$ cat config.mk
export PLATFORM = ihp-sg13g2
export DESIGN_NAME = stream_demux_1_4
export DESIGN_NICKNAME = d
export VERILOG_FILES = /design/src/rtl/demux_pkg.sv /design/src/rtl/demux_slot.sv /design/src/rtl/stream_demux_1_4.sv
export SDC_FILE = /design/constraint.sdc
export NUM_CORES = 1
export LEC_CHECK = 0
export BUFFER_PORTS_ARGS = -buffer_cell sg13g2_buf_1
export CORE_ASPECT_RATIO = 0.8
export CORE_MARGIN = 20
export CORE_UTILIZATION = 40
export CTS_BUF_LIST = sg13g2_buf_4
export CTS_CLUSTER_DIAMETER = 200
export CTS_CLUSTER_SIZE = 6
export DETAILED_ROUTE_END_ITERATION = 6
export PLACE_DENSITY_LB_ADDON = 0.12
export SLEW_MARGIN = 20
export SYNTH_ARGS = -nofsm -noshare
export SYNTH_HDL_FRONTEND = slang
export SYNTH_HIERARCHICAL = 1
export SYNTH_SLANG_ARGS = --single-unit
$ cat constraint.sdc
create_clock -name clk -period 2 [get_ports clk]
set_clock_uncertainty 0.05 [all_clocks]
set_input_delay 0.1 -clock clk [delete_from_list [all_inputs] [get_ports clk]]
set_output_delay 0.1 -clock clk [all_outputs]
set_load 0.03 [all_outputs]
$ cat src/rtl/demux_pkg.sv
// Shared constants and lock-state encoding for the 1-to-4 stream demultiplexer.
package demux_pkg;

  localparam int NUM_OUT = 4;
  localparam int SEL_W   = 2;

  typedef enum logic {
    IDLE   = 1'b0,
    LOCKED = 1'b1
  } lock_state_t;

endpackage

$ cat src/rtl/demux_slot.sv
// One-entry output holding register: load writes a beat, drain empties it,
// load and drain together replace the beat so a ready sink sees one per cycle.
module demux_slot #(
  parameter int DATA_W = 8
) (
  input  logic              clk,
  input  logic              rst,
  input  logic              load,
  input  logic              drain,
  input  logic [DATA_W-1:0] load_data,
  input  logic              load_last,
  output logic              valid,
  output logic [DATA_W-1:0] data,
  output logic              last
);

  always_ff @(posedge clk or posedge rst) begin
    if (rst) begin
      valid <= 1'b0;
      data  <= '0;
      last  <= 1'b0;
    end else if (load) begin
      valid <= 1'b1;
      data  <= load_data;
      last  <= load_last;
    end else if (drain) begin
      // Data and last are left as-is; they are don't-care while valid is low.
      valid <= 1'b0;
    end
  end

endmodule

$ cat src/rtl/stream_demux_1_4.sv
// Packet-aware 1-to-4 stream demultiplexer. The route is taken from in_sel on
// the first beat of a packet and locked until the beat carrying in_last.
//
// Handshake: a beat moves across any valid/ready pair on the rising clk edge
// where both are high; valid never waits on ready, and once a port raises
// out_valid its data and last hold until out_ready is seen high.
module stream_demux_1_4
  import demux_pkg::*;
#(
  parameter int DATA_W = 8
) (
  input  logic                      clk,
  input  logic                      rst,
  input  logic                      in_valid,
  output logic                      in_ready,
  input  logic [DATA_W-1:0]         in_data,
  input  logic [SEL_W-1:0]          in_sel,
  input  logic                      in_last,
  output logic [NUM_OUT-1:0]        out_valid,
  input  logic [NUM_OUT-1:0]        out_ready,
  output logic [NUM_OUT*DATA_W-1:0] out_data,
  output logic [NUM_OUT-1:0]        out_last,
  output logic                      busy
);

  lock_state_t        state_q, state_d;
  logic [SEL_W-1:0]   lock_sel_q, lock_sel_d;
  logic [SEL_W-1:0]   route;
  logic               accept;
  logic [NUM_OUT-1:0] load;
  logic [NUM_OUT-1:0] drain;

  // in_sel only matters while no packet is in flight.
  assign route    = (state_q == LOCKED) ? lock_sel_q : in_sel;
  assign in_ready = !rst && (!out_valid[route] || out_ready[route]);
  assign accept   = in_valid && in_ready;

  // State register.
  always_ff @(posedge clk or posedge rst) begin
    if (rst) begin
      state_q    <= IDLE;
      lock_sel_q <= '0;
    end else begin
      state_q    <= state_d;
      lock_sel_q <= lock_sel_d;
    end
  end

  // Next-state logic.
  always_comb begin
    state_d    = state_q;
    lock_sel_d = lock_sel_q;
    case (state_q)
      IDLE: begin
        if (accept && !in_last) begin
          state_d    = LOCKED;
          lock_sel_d = route;
        end
      end
      LOCKED: begin
        if (accept && in_last) begin
          state_d = IDLE;
        end
      end
      default: state_d = IDLE;
    endcase
  end

  // Output logic.
  always_comb begin
    busy = (state_q == LOCKED);
    load = '0;
    if (accept) begin
      load[route] = 1'b1;
    end
    drain = out_valid & out_ready;
  end

  for (genvar i = 0; i < NUM_OUT; i++) begin : g_slot
    demux_slot #(
      .DATA_W(DATA_W)
    ) u_slot (
      .clk      (clk),
      .rst      (rst),
      .load     (load[i]),
      .drain    (drain[i]),
      .load_data(in_data),
      .load_last(in_last),
      .valid    (out_valid[i]),
      .data     (out_data[i*DATA_W +: DATA_W]),
      .last     (out_last[i])
    );
  end

endmodule

# --- Word level (Yosys, flattened, before mapping) ---
# Cells that the tools add are included.
word_totals:
  reg_bits: 43
  in_bits: 18
  out_inout_bits: 42
classes:
  magnitude_cmp: 2
  muxes: 19
  bitwise: 2
  reduce_logical: 14
ops:
  columns: ["op", "n"]
  rows:
  - ["$mux W1", 13]
  - ["$reduce_bool A2 Y1", 4]
  - ["$logic_and A1 B1 Y1", 5]
  - ["$and A4 B4 Y4", 1]
  - ["$bmux W1 S2", 2]
  - ["$mux W4", 1]
  - ["$logic_not A1 Y1", 3]
  - ["$lt A2 B3 Y1 const B", 1]
  - ["$demux W1 S2", 1]
  - ["$ge A2 B1 Y1 const B", 1]
  - ["$mux W2", 1]
  - ["$pmux W1 S2", 1]
  - ["$reduce_and A2 Y1", 1]
  - ["$logic_or A1 B1 Y1", 1]
  - ["$not A1 Y1", 1]

# --- Depth between registers and ports, before layout ---
# Gate-level depths: netlist of the first run.
logic_depth:
  word_depth: 10
  mapped_depth: 7
  depth_no_buf: 5

# --- By module ---
# The synthesis of the first run kept the hierarchy.
modules_own_cells:
  columns: ["mod", "instances", "cells_per_inst", "area_each_um2"]
  rows:
  - ["demux_slot", 4, 23, 722.1]
  - ["stream_demux_1_4", 1, 37, 526.2]

# --- Least setup slack after synthesis of the first run ---
# Ideal clock, no wire load.
synth_path:
  kind: "reg-to-reg"
  start: "register state_q (netlist: busy)"
  end: "register g_slot[0].u_slot.data[0]"
  arrival_ns: 1.325
  slack_ns: 0.503
  path_stages_with_launch: 8
  path_buffers: 2
  path_cell_list: "dfrbpq_1 mux2_1 buf_4 mux2_1 or2_1 nor3_1 buf_16 mux2_1"
synth_between:
  elab_chain_len: 8
  word_cells_on_any_way: 15
  classes_between: "order compare: 2; mux: 8; reduce/logical: 5"
synth_rtl:
  columns: ["element", "line_no", "source"]
  rows:
  - ["start, declared", "stream_demux_1_4.sv:26", "lock_state_t state_q, state_d;"]
  - ["start signal, assigned", "stream_demux_1_4.sv:44", "state_q <= state_d;"]
  - ["$mux W2 (*)", "stream_demux_1_4.sv:34", "assign route = (state_q == LOCKED) ? lock_sel_q : in_sel;"]
  - ["parallel branches: the longest is 6 deep, another holds $lt A2 B3 Y1", null, null]
  - ["$mux W4 (*)", "stream_demux_1_4.sv:73", "if (accept) begin"]
  - ["via load[0]", "stream_demux_1_4.sv:30", "logic [NUM_OUT-1:0] load;"]
  - ["end signal, assigned", "demux_slot.sv:24", "data <= load_data;"]
  - ["end, declared", "demux_slot.sv:13", "output logic [DATA_W-1:0] data,"]
# Mark *: on every way through the listed nets, which the timed path passes. The select of a mux whose other input is x is not followed.
# A chain may end at the register's enable or synchronous reset.

# --- Worst setup path after layout of the first run ---
layout_path:
  start: "register state_q (netlist: busy)"
  end: "register g_slot[2].u_slot.data[7]"
layout_between:
  elab_chain_len: 8
  word_cells_on_any_way: 15
  classes_between: "order compare: 2; mux: 8; reduce/logical: 5"
layout_rtl:
  columns: ["element", "line_no"]
  rows:
  - ["$mux W2 (*)", "stream_demux_1_4.sv:34"]
  - ["parallel branches: the longest is 6 deep, another holds $lt A2 B3 Y1", null]
  - ["$mux W4 (*)", "stream_demux_1_4.sv:73"]
  - ["via load[2]", "stream_demux_1_4.sv:30"]
  - ["end signal, assigned", "demux_slot.sv:24"]
  - ["end, declared", "demux_slot.sv:13"]
# Marked as above.

==> impl_metrics.toml, run 1 <==
[power]
total_power_mw = 3.272
p_per_area_mw_per_mm2 = 845.0
vdd_drop_max_mv = 6.815
p_leak_nw = 288.4

[final_layout]
fin_cells = 206
syn_to_final_growth_pct = 13.39
fin_util_pct = 47.49
final_nets = 221
fin_area_mm2 = 0.003872
drive_gt1_share_pct = 5.340
diodes = 0

[timing]
layout_min_cycle_time_ns = 1.650
setup_tns_ns = 0
rsz0062_at_grt = "no"
report.final.slew_viol_count = 0
fmax_mhz = 606.1
finalSetupViolCount = 0
finalCritPeriodShare_pct = 82.49
final.setup.worst_slack_ns = 0.3502
timing.hold.ws_ns = 0.02766
worst_pin_slew_ns = 0.2841
drv_fanout = 0
slew_headroom_pct = 88.67
hold_viol_final = 0

[yosys]
yosysSeqAreaShare_pct = 61.69
synthTopCellsByArea = "dfrbpq_1 (62%), mux2_1 (21%), buf_16 (5.3%)"
synth-seq-cells = 43
syn-instance-count = 129
synth-main-ff-cell = "dfrbpq_1"
synth_simple_gate_area_share_pct = 6.482
synth_comb_area_leader = "multiplexers"
synth.largest_area_cell = "dfrbpq_1"
synth_most_common_cell = "dfrbpq_1"
synth_xor_area_share_pct = 0
synth_area_per_cell_um2 = 26.47
synth_nets = 147
synth_compound_area_share_pct = 2.285
synthTopCellsByCount = "dfrbpq_1 (43), mux2_1 (40), inv_1 (9)"
ys_warn_count = 7
synth.distinct_cells = 19
syn_area_mm2 = 0.003415
synth_mux_area_share_pct = 22.37
synth_top_area_share_pct = 61.69

[floorplanning]
num_io_pins = 60
core-area_mm2 = 0.008154
rows = 21
start_util_pct = 41.88
die_h_um = 122.6
n_tap_cell = 0
fp.dieW_um = 143.3
die-area_mm2 = 0.01757

[clock_tree]
ctsLongestPathBuffers = 2
htreeDepth = 3
ctsResizeCount = 0
ctsHoldBuffers = 0
cts.sinks = 43
numCtsBuffers = 9
cts_tree = "done"
cts_root_buffer = "buf_4"
clock_latency_ns = 0.23
path_clk_slew_ns = 0.05
post-cts-setup-buffer-count = 0

[placed_design]
io_buffers = 59
placed_cell_area_mm2 = 0.003714
place_inst = 192
dp_hpwl_um = 5341
gp_congestion = 0.5211
pre_cts_ws_ns = 0.3599

[global_route]
grt_pass1_wl_um = 10070
grt_max_degree = 9
grtUsageTotal_pct = 5.532
antenna_found_initial = 0
overflow = 0
grt_pass1_vias = 1320

[route]
antenna_left = 0
via_per_inst = 5.660
remaining_drc_errors = 0
drt_iter0_drc = 39
dr_total_vias = 1166
first_pass_iters = 4
wl_per_cell_um = 31.99
postRouteWirelength_um = 6590

[hold_path]
hold_path_class = "input pin to register"
min_delay_path_depth = 2

[critical_path]
path_max_fanout = 8
reg2reg_depth = 6
cp-end-kind = "register"
start_kind = "register"
worstPathArrival_ns = 1.71
critical_path_class = "register to register"
r2r_slack_ns = 0.35
worst_ep_required_time_ns = 2.06

[status]
outcome = "finished, final reports clean"

[run]
cap_viol_max_count = 0
==> final cells by class <==
cell class,instances,area [um2]
fill,467,4282
multi-input combinational,72,1063
sequential,43,2107
inverter,9,48.99
timing repair buffer,68,495.3
clock inverter,5,27.22
clock buffer,9,130.6
==> flip-flops by register name, summed over array words and instances, names as in the netlist <==
name / flops
busy: 1
g_slot.u_slot/data: 32
g_slot.u_slot/last: 4
lock_sel_q: 2
g_slot.u_slot/valid: 4
==> layer usage <==
layer   track usage [%]  wire (um)  part of all wire (%)  vias up
Metal1                -          -                     -      634
Metal5                0         12                  0.18        -
Metal2            12.82       3365                    51      517
Metal3            9.536       3159                    48       12
Metal4          0.05118         52                  0.79        3
==> power by group <==
| part | switching (mW) | internal (mW) | total (mW) |
|---|---|---|---|
| clock | 0.187 | 0.173 | 0.360 |
| combinational | 0.626 | 0.409 | 1.04 |
| sequential | 0.144 | 1.73 | 1.88 |
| total | 0.957 | 2.31 | 3.27 |
==> kinds of logic (layout without fill, tap and decap cells) <==
family | after synthesis | after routing
mux | 41 | 41
flops | 43 | 43
buf+inv | 14 | 91
simple gates | 24 | 24
compound gates | 7 | 7
==> worst paths after layout <==
check | from | endpoint
setup / recovery | busy | g_slot[2].u_slot/data[7]
hold / removal | in_sel[1] | lock_sel_q[1]
setup reg to reg | busy | g_slot[2].u_slot/data[7]
hold reg to reg | lock_sel_q[0] | lock_sel_q[0]
max in group asynchronous | rst | g_slot[3].u_slot/data[1]
min in group asynchronous | rst | g_slot[3].u_slot/data[5]
==> cell usage in the layout (no fill, tap or decap), drive strengths merged <==
| cell type | n |
|---|---|
| a21o | 4 |
| and2 | 4 |
| buf | 77 |
| dfrbpq | 43 |
| inv | 14 |
| mux2 | 40 |
| mux4 | 1 |
| nand2 | 1 |
| nand2b | 4 |
| nand3 | 1 |
| nor2 | 4 |
| nor2b | 4 |
| nor3 | 3 |
| o21ai | 3 |
| or2 | 1 |
| or3 | 1 |
| or4 | 1 |
==> worst max-delay path, cell delays in order, from the launching register on <==
cell	delay [ns]
dfrbpq_1	0.24
mux2_1	0.26
mux2_1	0.21
or2_1	0.12
nor2_1	0.17
buf_1	0.26
mux2_1	0.22
No activity file was read; power rests on OpenSTA's default activity.
==> run 2, diff against run 1 <==
==> constraint.sdc (replaced) <==
create_clock -name clk -period 1.5 [get_ports clk]
set_clock_uncertainty 0.05 [all_clocks]
set_input_delay 0.075 -clock clk [delete_from_list [all_inputs] [get_ports clk]]
set_output_delay 0.075 -clock clk [all_outputs]
set_load 0.03 [all_outputs]
==> impl_metrics.toml, run 2 (synthesis results as in run 1) <==
[status]
outcome = "finished, final reports clean"

[critical_path]
worst_ep_required_time_ns = 1.37
critical_path_class = "register to output pin"
worstPathArrival_ns = 1.27
cp-end-kind = "output pin"
start_kind = "register"
reg2reg_depth = 6
crit_path_max_incr_delay_ns = 0.30
path_max_fanout = 5
crit_path_end = "in_ready"
r2r-start = "busy"
cpMaxStageDelayCell = "mux4_1"
r2r_slack_ns = 0.10
startpoint = "busy"
reg2reg_to = "g_slot[2].u_slot/data[5]"
cpLargestDelayFamily = "multiplexers"
crit_top_cell = "buf_1"
cp_num_cells = 5
path_buf_inv = 2
path_cells = "mux2_1, buf_1, mux4_1, nor2_1, buf_1"

[global_route]
antenna_found_initial = 0
grt_pass1_vias = 1355
grtUsagemetal4_pct = 0
overflow = 0
busiest_layer = "Metal2"
metal3_usage_pct = 8.919
grtUsageTotal_pct = 5.538
grtUsagemetal2_pct = 13.66
grt_pass1_wl_um = 10170
grt_max_degree = 9

[final_layout]
final_common_cell = "buf_1"
final_cell_mix = "buf_1 (70), dfrbpq_1 (43), mux2_1 (40), inv_1 (14), buf_4 (9)"
drive_gt1_share_pct = 5.714
fin_cells = 210
diodes = 0
fin_util_pct = 47.86
largest_registers = "g_slot.u_slot/data: 32 flops, g_slot.u_slot/last: 4 flops, g_slot.u_slot/valid: 4 flops"
largest-register = "g_slot.u_slot/data"
syn_to_final_growth_pct = 14.29
final_nets = 225
largest_reg_flops = 32

[placed_design]
gp_congestion = 0.5142
io_buffers = 59
dp_hpwl_um = 5488
place_inst = 196

[timing]
worst_pin_slew_ns = 0.2412
finalCritPeriodShare_pct = 93.28
report.final.slew_viol_count = 0
drv_fanout = 0
layout_min_cycle_time_ns = 1.399
rsz0062_at_grt = "no"
finalSetupViolCount = 0
setup_tns_ns = 0
slew_headroom_pct = 90.38
timing.hold.ws_ns = 0.01111
hold_viol_final = 0
fmax_mhz = 714.7

[route]
first_pass_iters = 4
dr_total_vias = 1166
drt_iter0_drc = 69
wl_per_cell_um = 32.18
remaining_drc_errors = 0
antenna_left = 0
via_per_inst = 5.552
postRouteWirelength_um = 6757

[floorplanning]
fp.dieW_um = 143.3
start_util_pct = 41.88
die_h_um = 122.6
n_tap_cell = 0
die-area_mm2 = 0.01757
rows = 21
core-area_mm2 = 0.008154
num_io_pins = 60

[run]
cap_viol_max_count = 0

[clock_tree]
path_clk_slew_ns = 0.05
cts_root_buffer = "buf_4"
numCtsBuffers = 9
post-cts-setup-buffer-count = 0
htreeDepth = 3
clock_latency_ns = 0.23
cts.sinks = 43
ctsLongestPathBuffers = 2
cts_tree = "done"

[power]
vdd_drop_max_mv = 9.244
p_leak_nw = 284.2
p_per_area_mw_per_mm2 = 1126

[hold_path]
hold_path_class = "input pin to register"
min_delay_path_depth = 2
==> run 2: cell count changes in the layout (fill, tap and decap cells not counted) <==
cell | before | now
buf_1 | 67 | 70
buf_2 | 1 | 2
==> run 2: through the flow <==
stage	area (um2)	power, mW	worst slack [ns]
4_1_cts	3901	4.450	0.05445
6_report	3903	4.396	0.1008
3_3_place_gp	3743	3.911	0.1286
5_1_grt	3903	4.605	0.003931
3_5_place_dp	3743	3.955	0.07146
2_1_floorplan	3415	3.523	0.003065
==> run 2: metal layers <==
metal	vias to the layer above	part of all wire [%]	wire (um)
Metal5	-	0	0
Metal4	0	0.31	21
Metal3	6	46	3110
Metal2	525	54	3625
Metal1	635	-	-
==> run 2: what timing repair did <==
action	4_1_cts	5_1_grt
hold buffers	0	0
setup endpoints to repair	0	8
gates resized for setup	0	1
==> run 2: how the worst min path moves through the flow <==
| stage | startpoint | endpoint | slack [ns] |
|---|---|---|---|
| final | in_sel[1] | lock_sel_q[1] | 0.01 |
| after global routing | in_sel[1] | lock_sel_q[1] | 0.001 |
| after CTS | in_sel[1] | lock_sel_q[1] | 0.003 |
| after detailed placement | in_sel[1] | lock_sel_q[1] | 0.24 |
| after global placement | lock_sel_q[0] | lock_sel_q[0] | 0.23 |
| after floorplan | in_last | busy | 0.15 |
==> run 2: area by class of cell <==
class / instances / area (um2)
clock buffer: 9 / 130.6
clock inverter: 5 / 27.22
fill: 475 / 4251
inverter: 9 / 48.99
multi-input combinational: 72 / 1063
sequential: 43 / 2107
timing repair buffer: 72 / 526.2
==> run 2: power by group <==
| group | switching (mW) | internal (mW) |
|---|---|---|
| Sequential | 0.189 | 2.31 |
| Clock | 0.262 | 0.230 |
| Combinational | 0.851 | 0.553 |
| Total | 1.30 | 3.09 |
